**config.mk**
```make
export PLATFORM = ihp-sg13g2
export DESIGN_NAME = bt656_capture_ctrl
export DESIGN_NICKNAME = d
export VERILOG_FILES = /design/src/rtl/bt656_capture_ctrl.sv
export SDC_FILE = /design/constraint.sdc
export NUM_CORES = 1
export LEC_CHECK = 0
export ABC_CLOCK_PERIOD_IN_PS = 1760
export CAP_MARGIN = 20
export CORE_ASPECT_RATIO = 1.25
export CORE_MARGIN = 20
export CORE_UTILIZATION = 57
export DETAILED_ROUTE_END_ITERATION = 10
export DONT_BUFFER_PORTS = 1
export PLACE_DENSITY = 0.84
export SYNTH_ARGS = -nofsm -noshare
export SYNTH_HDL_FRONTEND = slang
export SYNTH_SLANG_ARGS = --single-unit
```
**constraint.sdc**
```tcl
create_clock -name TD_CLK_27 -period 1.76 [get_ports TD_CLK_27]
set_clock_uncertainty 0.2 [all_clocks]
set_input_delay 0.088 -clock TD_CLK_27 [delete_from_list [all_inputs] [get_ports TD_CLK_27]]
set_output_delay 0.088 -clock TD_CLK_27 [all_outputs]
set_load 0.05 [all_outputs]
```
**src/rtl/bt656_capture_ctrl.sv**
```systemverilog
// bt656_capture_ctrl: sequences one interlaced frame (or back-to-back frames)
// from the BT.656 decoder stream into a 16-bit frame memory via a small write FIFO.
//   TD_CLK_27    27 MHz clock, rising edge
//   reset        asynchronous active-low reset
//   YCbCr        decoder pixel word
//   field        decoder field flag (0 = first field)
//   active_video decoder active-line qualifier
//   Data_Valid   decoder word strobe
//   start        one-cycle capture command (accepted only when idle)
//   continuous   1 = capture frames back-to-back
//   mem_req      write request (FIFO non-empty)
//   mem_gnt      arbiter grant; write completes on mem_req && mem_gnt
//   mem_addr     write address (FIFO head)
//   mem_wdata    write data (FIFO head)
//   busy         capture in progress
//   done         one-cycle frame-complete pulse
//   overflow     sticky write-drop flag, cleared by the next accepted start
module bt656_capture_ctrl #(
  parameter int H_ACTIVE   = 720,
  parameter int V_ACTIVE   = 244,
  parameter int ADDR_W     = 19,
  parameter int FIFO_DEPTH = 8
) (
  input  logic              TD_CLK_27,
  input  logic              reset,
  input  logic [15:0]       YCbCr,
  input  logic              field,
  input  logic              active_video,
  input  logic              Data_Valid,
  input  logic              start,
  input  logic              continuous,
  output logic              mem_req,
  input  logic              mem_gnt,
  output logic [ADDR_W-1:0] mem_addr,
  output logic [15:0]       mem_wdata,
  output logic              busy,
  output logic              done,
  output logic              overflow
);
  localparam int PW = $clog2(H_ACTIVE + 1);
  localparam int LW = $clog2(V_ACTIVE + 1);
  localparam int AW = $clog2(FIFO_DEPTH);
  localparam logic [PW-1:0]     H_END     = PW'(H_ACTIVE);
  localparam logic [LW-1:0]     V_END     = LW'(V_ACTIVE);
  localparam logic [AW:0]       FULL_CNT  = (AW + 1)'(FIFO_DEPTH);
  localparam logic [ADDR_W-1:0] LINE_STEP = ADDR_W'(2 * H_ACTIVE);
  localparam logic [ADDR_W-1:0] F1_BASE   = ADDR_W'(H_ACTIVE);

  typedef enum logic [1:0] {IDLE, ARMED, CAPT, DRAIN} state_t;

  state_t              state_q;
  logic                field_q, av_q, ovf_q;
  logic [PW-1:0]       pix_q;
  logic [LW-1:0]       line_q;
  logic [ADDR_W-1:0]   base_q;
  logic [ADDR_W+15:0]  mem_q [FIFO_DEPTH];
  logic [AW-1:0]       wr_q, rd_q;
  logic [AW:0]         cnt_q;
  logic                fs_edge, ft_edge, eol, push, pop, full, empty, wr_en, drain_done;

  // base_q holds (2*line + field)*H_ACTIVE, so the address needs only an adder
  assign fs_edge    = field_q & ~field;
  assign ft_edge    = ~field_q & field;
  assign eol        = av_q & ~active_video & (pix_q != '0);
  assign empty      = cnt_q == '0;
  assign full       = cnt_q == FULL_CNT;
  assign pop        = mem_req & mem_gnt;
  assign push       = state_q == CAPT && Data_Valid && active_video && pix_q < H_END && line_q < V_END;
  assign wr_en      = push & (~full | pop);
  assign drain_done = state_q == DRAIN && empty;
  assign done       = (state_q == CAPT && fs_edge && continuous) || drain_done;
  assign busy       = state_q != IDLE && !drain_done;
  assign mem_req    = ~empty;
  assign overflow   = ovf_q;
  assign {mem_addr, mem_wdata} = empty ? '0 : mem_q[rd_q];

  always_ff @(posedge TD_CLK_27)
    if (wr_en) mem_q[wr_q] <= {base_q + ADDR_W'(pix_q), YCbCr};

  always_ff @(posedge TD_CLK_27 or negedge reset) begin
    if (!reset) begin
      state_q <= IDLE;
      field_q <= 1'b1;
      av_q    <= 1'b0;
      ovf_q   <= 1'b0;
      pix_q   <= '0;
      line_q  <= '0;
      base_q  <= '0;
      wr_q    <= '0;
      rd_q    <= '0;
      cnt_q   <= '0;
    end else begin
      field_q <= field;
      av_q    <= active_video;
      case (state_q)
        IDLE: if (start) begin
          state_q <= ARMED;
          ovf_q   <= 1'b0;
        end
        ARMED: if (fs_edge) begin
          state_q <= CAPT;
          pix_q   <= '0;
          line_q  <= '0;
          base_q  <= '0;
        end
        CAPT: if (fs_edge) begin
          state_q <= continuous ? CAPT : DRAIN;
          pix_q   <= '0;
          line_q  <= '0;
          base_q  <= '0;
        end else if (ft_edge) begin
          pix_q   <= '0;
          line_q  <= '0;
          base_q  <= F1_BASE;
        end else if (eol) begin
          pix_q   <= '0;
          // line saturates at V_ACTIVE so later lines stay clipped
          if (line_q < V_END) begin
            line_q <= line_q + 1'b1;
            base_q <= base_q + LINE_STEP;
          end
        end else if (push) pix_q <= pix_q + 1'b1;
        default: if (empty) state_q <= IDLE;
      endcase
      if (push && full && !pop) ovf_q <= 1'b1;
      if (wr_en) wr_q <= wr_q + 1'b1;
      if (pop) rd_q <= rd_q + 1'b1;
      cnt_q <= cnt_q + (AW + 1)'(wr_en) - (AW + 1)'(pop);
    end
  end
endmodule

```
After elaboration in Yosys (flattened, before gate mapping) --
Memory sizes are Yosys's and may differ from the RTL's. Cells that the tools add are included.
Word-level totals: register bits 52, input bits 24, memories 1, memory bits (writable) 280, word-level logic and storage cells 98
Memories:
- mem_q | words 8, width 35, rd ports 1, clocked after memory_dff 0, wr ports 1, RTL line 56 | logic [ADDR_W+15:0] mem_q [FIFO_DEPTH];
Cells by class: reduce and logical (&&, ||, !) cells 25, $lt $le $gt $ge 2, multiplexer cells 30, bitwise gates (word level) 12, equality and inequality tests 10, add/sub/neg operators 8
Operators with widths (count):
- $mux 19 | 5
- $mux 10 | 5
- $mux 8 | 5
- $pmux 19 s2 | 1
- $mux 35 | 1
- $pmux 10 s2 | 1
- $add 19x10->19 | 1
- $add 19x11->19 const B | 1
- $pmux 8 s2 | 1
- $add 10x1->10 const B | 1
- $logic_and 1x1->1 | 10
- $lt 10x10->1 const B | 1
- $reduce_bool 10->1 | 1
- $add 8x1->8 const B | 1
- $lt 8x8->1 const B | 1
- $mux 2 | 4
- $reduce_and 4->1 | 2
- $reduce_bool 2->1 | 4
- $add 3x1->3 const B | 2
- $and 1x1->1 | 6
- $mux 1 | 6
- $ne 2x2->1 const B | 3
- $pmux 2 s3 | 1
- $ne 5x5->1 const B | 1
- other kinds (16) | 22

Logic depth before layout (Yosys ltp) --
Gate-level depths: netlist (run 1).
word-level depth 10, mapped depth 11, depth with buffers taken out 6

Worst setup path after synthesis (run 1) --
OpenSTA, ideal clock, no wires.
path kind register -> output, from register rd_q[0], to output port mem_addr[0], path slack 177 ps, data arrival time 1295 ps, stages on the path, launching flop included 6, buffers on the path 2, path through dfrbpq_1 -> buf_2 -> buf_1 -> mux4_1 -> nand2b_1 -> a21oi_1
Between the ends: cells in the longest elaborated chain, start to end 2
RTL lines:
- from (decl) | RTL line 57 | logic [AW-1:0] wr_q, rd_q;
- from (signal assigned) | RTL line 127 | if (pop) rd_q <= rd_q + 1'b1;
- $mem_v2 8x35
- $mux 35 | RTL line 75 | assign {mem_addr, mem_wdata} = empty ? '0 : mem_q[rd_q];
- to (decl) | RTL line 34 | output logic [ADDR_W-1:0] mem_addr,
Every way passes these cells.

Worst setup path after layout (run 1) --
from register rd_q[1], to output port mem_addr[14]
Same word-level chain as after synthesis.

==> out/results.env, run 1 <==
WIRELENGTH_MM=62.2
REGISTER_AREA_SHARE_AFTER_SYNTHESIS=0.554
LEAKAGEPOWER_nW=1230
TIMING.FINAL.WS_SETUP_PS=-18.2
TIMING.SETUP.CRITICAL_PATH_CLASS='flip-flop to output port'
YS.FLOP_TYPE='sg13g2_dfrbpq_1'
FAILED_CHECKS='setup timing'
WL_METAL4_MM=4.33
STARTPOINT_TYPE='flip-flop'
SYNTH.AVG_CELL_AREA_UM2=22.5
BOUNDARYPINS=63
SYNTHESIS.YOSYS.WARNINGS=1
ROW_COUNT=66
DETAILED_ROUTER_S_FIRST_ITERATION_VIOLATION_COUNT=901
DRV_FANOUT=0
WORST-PATH-BUF-INV=4
POSTSYNTHREGISTERBITS=328
TRITONCTS='built'
ANTENNA_FOUND_INITIAL=0
CP_TOP_FAMILY='buffers and inverters'
MUX_CONTRIBUTION_TO_SYNTHESIZED_AREA=0.224
TAP-CELL-COUNT=0
WORST-ENDPOINT-REQUIRED_PS=1470
PORT-BUFFER-COUNT=0
WORSTHOLDSTART='mem_q[0][30]'
WORST_PATH_MAX_DELAY_CELL='sg13g2_dfrbpq_2'
LAYOUT.CELL_AREA.NON_FILLER_UM2=36100
SYNTH_CELL_TYPE_COUNT=36
SYNTHCELLS=1288
METAL3_WIRELENGTH_MM=23.0
DIEHEIGHT_UM=292
YOSYS.AREA.TOP_TYPE='sg13g2_dfrbpq_1'
WORST-PATH-MAX-FANOUT=7
FINALCRITICALPERIOD_PS=1780
GLOBALROUTEOVERFLOWTOTAL=0
GRT_START_MAX_NET_PINS=49
CTS.REPORTEDPATHS.CLKPINSLEW_PS=30
DRC=0
WORSTHOLDPATHCELLS=2
HOLD_PATH.CLASS='flip-flop to flip-flop'
ROUTED_VIA_DENSITY=6.70
DP.CELLS=1632
POST_SYNTH_MAIN_AREA_CONTRIBUTORS='sg13g2_dfrbpq_1, sg13g2_mux2_1, sg13g2_mux4_1, sg13g2_nand2_1, sg13g2_o21ai_1'
CLOCKBUFFERDEPTH=3
CRITICAL_PATH_ARRIVAL_PS=1490
SYNTH_COMB_AREA_LEADER='multiplexers'
POST_SYNTH_AND_OR_NAND_NOR_AREA_FRACTION=0.0933
TIMING.CRITICAL_PATH.SLOWEST_CELL_DELAY_PS=250
CTS_INSERTED_BUFFERS=50
P_PER_AREA_nW_PER_UM2=740
CORE_REGION_AREA_UM2=50300
CTSROOTBUFFERMASTER='sg13g2_buf_8'
ANTENNA_LEFT=0
PATH_CELLS='buf_8, buf_2, buf_2, mux4_1, nand2b_1, a21oi_1, buf_8'
INITIAL_CORE_UTIL=0.577
MAX_FREQ_MHz=562
REGTOREGSETUPSLACK_PS=-20
WORST_SKEW_PAIR.LATE_LATENCY_PS=330
NETLIST_AREA_UM2=29000
MIN_TO='mem_q[0][30]'
AVGROUTEDWIREPERCELL_UM=35.2
DRT-PASS1-ITER-COUNT=5
ANTENNA_CELLS=0
SYNTHTOLAYOUTAREAGROWTH_PCT=24.6
PLACE_AREA_UM2=31900
PROPORTION_OF_LAYOUT_CELLS_WITH_A_DRIVE_SUFFIX_ABOVE_1=0.142
FINALSETUPTNS_PS=-55.8
CTS_NUM_SINKS=328
CTS.HTREE.LEVELS=3
WHS_PS=89.8
NUM_VIAS=11900
GLOBALROUTETOTALUTIL=0.0978
REG2REG_TO='mem_q[6][32]'
LAYOUT_UTILIZATION=0.719
ROUTABILITYCONGESTION=0.488
SYNTHXORXNORAREAFRAC=0.0215
GRT_PASS1_WL_MM=81.8
FINAL.PERIOD_UTILIZATION=1.01
HPWL_MM=36.2
COMPOUND_GATE_FRACTION_OF_SYNTH_AREA=0.0555
FINALSETUPVIOLCOUNT=7
ENDPOINT_KIND='output port'
VDD_DROP_MAX_V=0.0156
TIGHTEST_SLEW_PS=482
HOLD_VIOLATIONS=0
LAYOUT.CELLS.NON_FILLER=1770
DESIGN.DIE.AREA_UM2=70700
RUN_STATUS='finished, violations left'
VIAS_IN_THE_FIRST_GLOBAL_ROUTE=11400
DIE_X_UM=242
WORST-R2R-CELL-COUNT=8
ROUTEDLENGTHMETAL2_MM=34.9
TIMING.MAX_CAP.VIOLATIONS=0
NETS=1789
REGTOREGSTARTPOINT='pix_q[5]'
SYNTH.TOP_CELL.AREA_SHARE=0.554
SLEW_HEADROOM=0.808
UNREPAIRED_SETUP_ENDPOINTS_AFTER_GLOBAL_ROUTING='yes'
TIMING.FINAL.MAX_SLEW_VIOLATIONS=0
worst min-delay path: stages, from the launching register on:
cell             delay, ps
sg13g2_dfrbpq_1        170
sg13g2_nand2_1          40
sg13g2_o21ai_1          40
per-stage QoR:
stage / setup WS [ps] / total power (W)
global placement: -37.7 / 0.0191
global route: -102 / 0.0274
CTS: 1.71 / 0.0261
finish: -18.2 / 0.0267
floorplan: 177 / 0.0177
detailed placement: -85.8 / 0.0193
registers in the layout, indices dropped and copies added, names as in the netlist:
name and flops:
rd_q 3, base_q 15, state_q 2, pix_q 10, mem_q 280, av_q 1, overflow 1, cnt_q 4
wr_q 3, field_q 1, line_q 8
cell usage in the layout (no fill, tap or decap), types with 5 or more instances in the layout:
cell	count
sg13g2_dfrbpq_1	315
sg13g2_tiehi	280
sg13g2_mux2_1	209
sg13g2_nand2_1	135
sg13g2_o21ai_1	108
sg13g2_buf_1	102
sg13g2_mux4_1	71
sg13g2_buf_8	70
sg13g2_buf_16	59
sg13g2_a21oi_1	45
sg13g2_buf_2	42
sg13g2_nand2b_1	39
sg13g2_buf_4	37
sg13g2_nor2_1	36
sg13g2_dlygate4sd3_1	24
sg13g2_xor2_1	22
sg13g2_xnor2_1	21
sg13g2_inv_1	16
sg13g2_nand3_1	16
sg13g2_nand4_1	14
sg13g2_dfrbpq_2	13
sg13g2_a21oi_2	11
sg13g2_and2_1	11
sg13g2_nor3_1	10
sg13g2_nand3b_1	8
sg13g2_nor2_2	6
sg13g2_nor2b_1	6
sg13g2_or3_1	5
sg13g2_a22oi_1	5
Yosys cell counts, types with 4 or more instances:
| library cell | n |
|---|---|
| sg13g2_a21oi_1 | 56 |
| sg13g2_a22oi_1 | 5 |
| sg13g2_and2_1 | 12 |
| sg13g2_and3_1 | 4 |
| sg13g2_buf_1 | 62 |
| sg13g2_buf_2 | 29 |
| sg13g2_buf_4 | 27 |
| sg13g2_buf_8 | 13 |
| sg13g2_dfrbpq_1 | 328 |
| sg13g2_inv_1 | 16 |
| sg13g2_mux2_1 | 209 |
| sg13g2_mux4_1 | 71 |
| sg13g2_nand2_1 | 138 |
| sg13g2_nand2b_1 | 39 |
| sg13g2_nand3_1 | 16 |
| sg13g2_nand3b_1 | 8 |
| sg13g2_nand4_1 | 14 |
| sg13g2_nor2_1 | 37 |
| sg13g2_nor2_2 | 5 |
| sg13g2_nor2b_1 | 7 |
| sg13g2_nor3_1 | 11 |
| sg13g2_nor4_1 | 6 |
| sg13g2_o21ai_1 | 108 |
| sg13g2_or2_1 | 4 |
| sg13g2_or3_1 | 5 |
| sg13g2_xnor2_1 | 21 |
| sg13g2_xor2_1 | 22 |
metal layers:
metal   vias to the layer above  GRT usage  share of wire
Metal5                        -          0        0.00085
Metal4                       10    0.00179          0.070
Metal3                      569      0.135           0.37
Metal2                     5721      0.269           0.56
Metal1                     5559          -              -
cell type report:
| type | instances | area (µm²) |
|---|---|---|
| fillers | 1779 | 14200 |
| inverters | 16 | 87.1 |
| multi-input cells | 812 | 11600 |
| tie cells | 280 | 2030 |
| flip-flops and latches | 328 | 16100 |
| repair buffers | 277 | 3990 |
| clock buffers | 57 | 2390 |
report_power, final:
part	total [W]	switching (W)	internal, W
clock network	0.00660	0.00228	0.00431
registers	0.0130	0.000742	0.0122
logic	0.00716	0.00320	0.00396
total	0.0267	0.00623	0.0205
cell families (layout without fill, tap and decap cells):
| family | after synthesis | count (layout) |
|---|---|---|
| other | 1 | 280 |
| AO/OA/AOI/OAI | 174 | 174 |
| XOR/XNOR | 43 | 43 |
| AND/OR/NAND/NOR | 315 | 315 |
| multiplexers | 280 | 280 |
| flip-flops | 328 | 328 |
| buffers and inverters | 147 | 350 |
how the worst max path moves through the flow:
stage              from            to  cells after the start
6_report        rd_q[1]  mem_addr[14]                      7
4_1_cts        pix_q[5]  mem_q[2][17]                      8
2_1_floorplan   rd_q[0]   mem_addr[0]                      5
3_3_place_gp   pix_q[5]  mem_q[3][29]                      9
3_5_place_dp   pix_q[4]  mem_q[1][34]                      9
5_1_grt         rd_q[1]  mem_addr[14]                      7
what timing repair did:
| action | 4_1_cts | 5_1_grt |
|---|---|---|
| resized for setup | 34 | 122 |
| hold endpoints to repair | 203 | 0 |
| hold buffers | 24 | 0 |
| setup buffers | 6 | 45 |
| gates cloned | 0 | 0 |
| pin swaps | 1 | 22 |
| setup endpoints to repair | 161 | 321 |
No activity file was read; power rests on OpenSTA's default activity.
==> inputs of run 2 (changes only) <==
--- a/config.mk
+++ b/config.mk
@@ -7,12 +7,15 @@
 export LEC_CHECK = 0
 export ABC_CLOCK_PERIOD_IN_PS = 1760
 export CAP_MARGIN = 20
+export CELL_PAD_IN_SITES_DETAIL_PLACEMENT = 1
+export CELL_PAD_IN_SITES_GLOBAL_PLACEMENT = 1
 export CORE_ASPECT_RATIO = 1.25
 export CORE_MARGIN = 20
-export CORE_UTILIZATION = 57
+export CORE_UTILIZATION = 53
 export DETAILED_ROUTE_END_ITERATION = 10
 export DONT_BUFFER_PORTS = 1
-export PLACE_DENSITY = 0.84
+export MAX_ROUTING_LAYER = Metal4
+export PLACE_DENSITY = 0.9
 export SYNTH_ARGS = -nofsm -noshare
 export SYNTH_HDL_FRONTEND = slang
 export SYNTH_SLANG_ARGS = --single-unit
==> out/results.env, run 2 (synthesis results as in run 1) <==
HPWL_MM=42.4  # +17%
CP_TOP_FAMILY='buffers and inverters'
UNREPAIRED_SETUP_ENDPOINTS_AFTER_GLOBAL_ROUTING='yes'
LAYOUT_COMMON_CELLS='sg13g2_dfrbpq_1, sg13g2_tiehi, sg13g2_mux2_1, sg13g2_nand2_1, sg13g2_o21ai_1'
NUM_VIAS=13600  # +15%
CLOCK_POWER_SHARE=0.244  # -0.003
PATH_CELLS='buf_8, xnor2_1, nor3_2, a221oi_1, buf_2, buf_8, nand3b_1, xor2_1, buf_8, o21ai_1'
FILLCELLCOUNT=2799  # +57%
DRV_FANOUT=0  # unchanged
GRT_START_MAX_NET_PINS=49  # unchanged
WORST_PATH_MAX_DELAY_CELL='sg13g2_dfrbpq_2'
LEAKAGEPOWER_nW=1140  # -7.7%
WORST-ENDPOINT-REQUIRED_PS=1730  # +260 ps
INITIAL_CORE_UTIL=0.541  # -0.0363
POWER.SHARE.SWITCHING=0.259  # +0.0266
MAX_FREQ_MHz=537  # -4.6%
TIMING.FINAL.WS_SETUP_PS=-104  # -85.7 ps
P_PER_AREA_nW_PER_UM2=748  # +1.2%
DIEHEIGHT_UM=302  # +3.2%
RELATIVE_CONTRIBUTION_OF_SEQUENTIAL_CELLS_TO_TOTAL_POWER=0.469  # -0.016
ANTENNA_LEFT=0  # unchanged
FINALSETUPTNS_PS=-4450  # -4390 ps
ANTENNA_FOUND_INITIAL=0  # unchanged
TRITONCTS='built'
ROUTABILITYCONGESTION=0.602  # +23%
LARGEST-REGISTER='mem_q'
LARGEST_REGISTER_FFS=280  # unchanged
CTS.HTREE.LEVELS=3  # unchanged
TIMING.SETUP.CRITICAL_PATH_CLASS='flip-flop to flip-flop'
SWITCHINGPOWER_W=0.00729  # +17%
SYNTHTOLAYOUTAREAGROWTH_PCT=29.4
GRT_PASS1_WL_MM=111  # +35%
WIRELENGTH_MM=89.2  # +43%
VDD_DROP_MAX_V=0.00960  # -38%
WORST-PATH-MAX-FANOUT=8  # +1
CTS_INSERTED_BUFFERS=50  # unchanged
HOLD_VIOLATIONS=0  # unchanged
GLOBALROUTETOTALUTIL=0.181  # +0.0835
CTSROOTBUFFERMASTER='sg13g2_buf_8'
HOLD_PATH.CLASS='input pin to flip-flop'
TAP-CELL-COUNT=0  # unchanged
CTS.REPORTEDPATHS.CLKPINSLEW_PS=30  # about the same
WORST_SKEW_PAIR.LATE_LATENCY_PS=340  # about the same
BOUNDARYPINS=63  # unchanged
FINAL.PERIOD_UTILIZATION=1.06  # +0.0487
NETS=1806  # +0.95%
TIMING.FINAL.MAX_SLEW_VIOLATIONS=0  # unchanged
SLEW_HEADROOM=0.798  # -0.00925
TIGHTEST_SLEW_PS=506  # +23.2 ps
DIE_X_UM=249  # +3.1%
ENDPOINT_KIND='flip-flop'
CRITICAL_PATH_ARRIVAL_PS=1840  # +350 ps
PROPORTION_OF_LAYOUT_CELLS_WITH_A_DRIVE_SUFFIX_ABOVE_1=0.170  # +0.0277
LAYOUT.CELLS.MOST_COMMON='sg13g2_dfrbpq_1'
BIGGESTREGSBYFLOPS='mem_q (280), base_q (15), pix_q (10)'
FINALCRITICALPERIOD_PS=1860  # +85.7 ps
DP_WORST_SETUP_SLACK_PS=-178  # -92.1 ps
ROW_COUNT=68  # +3.0%
FINALSETUPVIOLCOUNT=146  # +139
WORST-PATH-BUF-INV=4  # unchanged
DP.CELLS=1634  # +0.12%
ROUTED_VIA_DENSITY=7.61  # +14%
DRT-PASS1-ITER-COUNT=5  # unchanged
INTERNAL_POWER_W=0.0208  # +1.5%
DESIGN.DIE.AREA_UM2=75200  # +6.4%
TIMING.CRITICAL_PATH.SLOWEST_CELL_DELAY_PS=220  # -30 ps
DETAILED_ROUTER_S_FIRST_ITERATION_VIOLATION_COUNT=1248  # +39%
CLOCKBUFFERDEPTH=3  # unchanged
GLOBALROUTEOVERFLOWTOTAL=0  # unchanged
CTS_NUM_SINKS=328  # unchanged
POWER.SHARE.COMBINATIONAL=0.287  # +0.019
PORT-BUFFER-COUNT=0  # unchanged
DRC=0  # unchanged
AVGROUTEDWIREPERCELL_UM=49.9  # +42%
LAYOUT.CELLS.NON_FILLER=1787  # +0.96%
FAILED_CHECKS='setup timing'
RUN_STATUS='finished, violations left'
CRITICAL_PATH.MOST_COMMON_CELL='sg13g2_buf_8'
VIAS_IN_THE_FIRST_GLOBAL_ROUTE=12800  # +13%
TIMING.MAX_CAP.VIOLATIONS=0  # unchanged
STARTPOINT_TYPE='flip-flop'
ANTENNA_CELLS=0  # unchanged
CORE_REGION_AREA_UM2=53700  # +6.7%
## run 2: cell count changes in the layout (fill, tap and decap cells not counted), sizes merged
cell / change
buf: +15
dlygate4sd3: +2
## run 2: power groups by stage
| stage | Sequential (W) | Combinational (W) | Clock (W) |
|---|---|---|---|
| floorplan | 0.0126 | 0.00505 | 0 |
| global placement | 0.0129 | 0.00638 | 0 |
| detailed placement | 0.0130 | 0.00661 | 0 |
| CTS | 0.0130 | 0.00704 | 0.00663 |
| global route | 0.0132 | 0.00835 | 0.00705 |
| finish | 0.0132 | 0.00807 | 0.00686 |
## run 2: metal layers
metal / vias to the layer above / wire length (µm) / track usage
Metal5: - / 0 / -
Metal4: 0 / 9080 / 0.0171
Metal3: 931 / 31600 / 0.162
Metal2: 7081 / 48500 / 0.370
Metal1: 5593 / - / -
## run 2: layout make-up
cell class / count / area, µm² / area share
flip-flops and latches: 328 / 16100 / 0.428
multi-input cells: 812 / 11700 / 0.311
repair buffers: 294 / 5260 / 0.140
clock buffers: 57 / 2390 / 0.0636
tie cells: 280 / 2030 / 0.0541
inverters: 16 / 88.9 / 0.00237
## run 2: worst min-delay path: cells and delay by family
family / cells / cell delay, ps
and+or+nand+nor: 4 / 390
xor gates and xnor gates: 1 / 80
## run 2: stage by stage
| stage | power [W] | util | hold WS, ps | cell area [µm²] |
|---|---|---|---|---|
| 2_1_floorplan | 0.0177 | - | -79.8 | 31000 |
| 4_1_cts | 0.0266 | 0.661 | 23.6 | 35500 |
| 5_1_grt | 0.0286 | 0.700 | 52.4 | 37500 |
| 3_5_place_dp | 0.0196 | 0.597 | -78.9 | 32000 |
| 6_report | 0.0281 | 0.700 | 49.7 | 37500 |
| 3_3_place_gp | 0.0192 | 0.597 | -78.9 | 32000 |
## run 2: timing repair
action                     in CTS  in global routing
gates resized for setup        80                189
setup buffers                  22                 48
setup endpoints to repair     315                330
pin swaps                      13                 34
hold endpoints to repair      202                  0
hold buffers                   26                  0
## run 2: path summary, 6_finish.rpt
check	slack, ps	depth (start not counted)	endpoint	from
max	-100	10	mem_q[1][30]	pix_q[7]
min	50	5	line_q[5]	active_video
max reg2reg	-100	10	mem_q[1][30]	pix_q[7]
min reg2reg	90	2	mem_q[4][34]	mem_q[4][34]
max in group asynchronous	390	4	base_q[4]	reset
min in group asynchronous	330	2	rd_q[0]	reset
==> inputs of run 3 (changes only) <==
--- a/config.mk
+++ b/config.mk
@@ -9,11 +9,11 @@
 export CAP_MARGIN = 20
 export CELL_PAD_IN_SITES_DETAIL_PLACEMENT = 1
 export CELL_PAD_IN_SITES_GLOBAL_PLACEMENT = 1
-export CORE_ASPECT_RATIO = 1.25
 export CORE_MARGIN = 20
 export CORE_UTILIZATION = 53
 export DETAILED_ROUTE_END_ITERATION = 10
 export DONT_BUFFER_PORTS = 1
+export GPL_TIMING_DRIVEN = 0
 export MAX_ROUTING_LAYER = Metal4
 export PLACE_DENSITY = 0.9
 export SYNTH_ARGS = -nofsm -noshare
==> out/results.env, run 3 (synthesis results as in run 1) <==
RUN_STATUS='finished, violations left'
FAILED_CHECKS='setup timing'
HOLD_PATH.CLASS='flip-flop to flip-flop'
TIMING.FINAL.WS_SETUP_PS=-277  # -173 ps
HPWL_MM=43.8  # +3.5%
LAYOUT_COMMON_CELLS='sg13g2_dfrbpq_1, sg13g2_tiehi, sg13g2_mux2_1, sg13g2_nand2_1, sg13g2_o21ai_1'
CTS_NUM_SINKS=328  # unchanged
DIEHEIGHT_UM=274  # -9.2%
REGTOREGSTARTPOINT='pix_q[6]'
ANTENNA_CELLS=0  # unchanged
BIGGESTREGSBYFLOPS='mem_q (280), base_q (15), pix_q (10)'
TIMING.CRITICAL_PATH.DEPTH=12  # +2
SYNTHTOLAYOUTAREAGROWTH_PCT=31.3
CTS.HTREE.LEVELS=3  # unchanged
P_PER_AREA_nW_PER_UM2=740  # -1.1%
CP_TOP_FAMILY='buffers and inverters'
WORST-R2R-CELL-COUNT=12  # +2
TIMING.CRITICAL_PATH.SLOWEST_CELL_DELAY_PS=220  # about the same
LAYOUT_UTILIZATION=0.707  # +0.00731
WORSTHOLDSTART='line_q[7]'
CTS_INSERTED_BUFFERS=50  # unchanged
TRITONCTS='built'
CRITICAL_PATH_ARRIVAL_PS=2040  # +200 ps
ANTENNA_FOUND_INITIAL=0  # unchanged
ROUTABILITYCONGESTION=0.618  # +2.7%
LARGEST_REGISTER_FFS=280  # unchanged
GLOBALROUTEOVERFLOWTOTAL=0  # unchanged
CTS.REPORTEDPATHS.CLKPINSLEW_PS=30  # about the same
MAX_FREQ_MHz=491  # -8.5%
LAYOUT.CELLS.NON_FILLER=1815  # +1.6%
ROUTEDLENGTHMETAL2_MM=50.2  # +3.5%
NUM_VIAS=13700  # +0.52%
WORST_SKEW_PAIR.LATE_LATENCY_PS=350  # about the same
CTSROOTBUFFERMASTER='sg13g2_buf_8'
MULTI_INPUT_GATE_AREA_UM2=11800  # +1.0%
FINAL.PERIOD_UTILIZATION=1.16  # +0.0986
REGTOREGSETUPSLACK_PS=-280  # -170 ps
FINALCRITICALPERIOD_PS=2040  # +173 ps
GRT_PASS1_WL_MM=117  # +5.5%
DIE_X_UM=274  # +9.9%
TIMING.MAX_CAP.VIOLATIONS=0  # unchanged
FINALSETUPVIOLCOUNT=318  # +120%
AVGROUTEDWIREPERCELL_UM=51.3  # +2.7%
HOLD_VIOLATIONS=0  # unchanged
ROW_COUNT=61  # -10%
FILLCELLCOUNT=2805  # +0.21%
DRC=0  # unchanged
PORT-BUFFER-COUNT=0  # unchanged
TIGHTEST_SLEW_PS=593  # +87.7 ps
CORE_REGION_AREA_UM2=53900  # +0.43%
BOUNDARYPINS=63  # unchanged
WORSTSETUPENDPOINT='mem_q[4][31]'
NETS=1834  # +1.6%
CLOCKBUFFERDEPTH=3  # unchanged
WORST-PATH-MAX-FANOUT=8  # unchanged
STARTPOINT_TYPE='flip-flop'
WORSTHOLDPATHCELLS=2  # -3
PROPORTION_OF_LAYOUT_CELLS_WITH_A_DRIVE_SUFFIX_ABOVE_1=0.191  # +0.0205
ROUTED.TOP_LAYER='Metal4'
TIMING.SETUP.CRITICAL_PATH_CLASS='flip-flop to flip-flop'
DRT-PASS1-ITER-COUNT=5  # unchanged
INITIAL_CORE_UTIL=0.538  # -0.00231
GLOBALROUTETOTALUTIL=0.189  # +0.00818
DRV_FANOUT=0  # unchanged
CRITICAL_PATH.STARTPOINT='pix_q[6]'
ENDPOINT_KIND='flip-flop'
WORST_PATH_MAX_DELAY_CELL='sg13g2_nand4_1'
VDD_DROP_MAX_V=0.00903  # -5.9%
METAL3_WIRELENGTH_MM=33.7  # +6.5%
DP.CELLS=1640  # +0.37%
ROUTED_VIA_DENSITY=7.53  # -1.0%
VIAS_IN_THE_FIRST_GLOBAL_ROUTE=13100  # +2.3%
SLEW_HEADROOM=0.763  # -0.0350
TAP-CELL-COUNT=0  # unchanged
WORST-PATH-BUF-INV=6  # +2
LARGEST-REGISTER='mem_q'
LEAKAGEPOWER_nW=1120  # -1.5%
LAYOUT.CELLS.MOST_COMMON='sg13g2_dfrbpq_1'
ANTENNA_LEFT=0  # unchanged
DETAILED_ROUTER_S_FIRST_ITERATION_VIOLATION_COUNT=1294  # +3.7%
WIRELENGTH_MM=93.1  # +4.3%
FINAL-SEQ-AREA_UM2=16100  # unchanged
WL_METAL4_MM=9.18  # +1.0%
REG2REG_TO='mem_q[4][31]'
PATH_CELLS='buf_8, nand2_2, o21ai_1, a221oi_1, buf_2, buf_1, nand4_1, buf_8, buf_2, buf_4, nand2_1, o21ai_1'
GRT_START_MAX_NET_PINS=49  # unchanged
TIMING.FINAL.MAX_SLEW_VIOLATIONS=0  # unchanged
UNREPAIRED_SETUP_ENDPOINTS_AFTER_GLOBAL_ROUTING='yes'
WORST-ENDPOINT-REQUIRED_PS=1760  # +30 ps
DESIGN.DIE.AREA_UM2=75100  # -0.15%
## run 3: cell count changes in the layout (fill, tap and decap cells not counted), moves of 13 or more
cell            previous run  this run
sg13g2_buf_4              21        51
sg13g2_buf_8              96        68
sg13g2_a21oi_1            36        19
sg13g2_a21oi_2            20        37
sg13g2_buf_1              92       106
sg13g2_buf_16             81        94
## run 3: area by class of cell
cell class                      instances  area share
Sequential cell                       328       0.422
Buffer                                120      0.0491
Inverter                               16     0.00238
Multi-Input combinational cell        812       0.310
Clock buffer                           57      0.0627
Timing Repair Buffer                  202       0.100
Tie cell                              280      0.0533
## run 3: worst reg2reg max path, stage by stage (launching register included)
cell and delay [ps]:
sg13g2_dfrbpq_2 190, sg13g2_buf_8 90, sg13g2_nand2_2 50, sg13g2_o21ai_1 60, sg13g2_a221oi_1 200, sg13g2_buf_2 160
sg13g2_buf_1 150, sg13g2_nand4_1 220, sg13g2_buf_8 160, sg13g2_buf_2 120, sg13g2_buf_4 120, sg13g2_nand2_1 80
sg13g2_o21ai_1 100
## run 3: timing repair
item | 4_1_cts | 5_1_grt
endpoints found under the hold margin | 196 | 0
setup buffers | 42 | 62
pin swaps | 42 | 26
resized for setup | 307 | 94
endpoints found under the setup margin | 361 | 351
hold buffers | 23 | 0
## run 3: where the power goes
| part | total, W | internal [W] | switching, W |
|---|---|---|---|
| clock network | 0.00693 | 0.00432 | 0.00261 |
| registers | 0.0131 | 0.0122 | 0.000863 |
| logic | 0.00817 | 0.00414 | 0.00404 |
| total | 0.0282 | 0.0207 | 0.00751 |
## run 3: worst min-delay path by stage
stage / to / slack, ps
global route: field_q / 90
detailed placement: av_q / -80
CTS: wr_q[1] / 60
global placement: av_q / -80
finish: line_q[7] / 100
floorplan: av_q / -80
## run 3: layer usage
metal	up-vias	track usage
Metal1	5663	-
Metal2	7082	0.381
Metal3	931	0.178
Metal4	0	0.0121
Metal5	-	-
## run 3: metrics by stage
stage / TNS (ps) / total power, W / area [µm²] / hold WS [ps] / setup WS (ps)
2_1_floorplan: 0 / 0.0177 / 31000 / -79.8 / 177
3_3_place_gp: -10820 / 0.0188 / 31000 / -78.2 / -229
3_5_place_dp: -142700 / 0.0193 / 31600 / -77.9 / -780
4_1_cts: -22050 / 0.0268 / 36700 / 63.7 / -165
5_1_grt: -75810 / 0.0287 / 38100 / 89.7 / -403
6_report: -37580 / 0.0282 / 38100 / 98.2 / -277
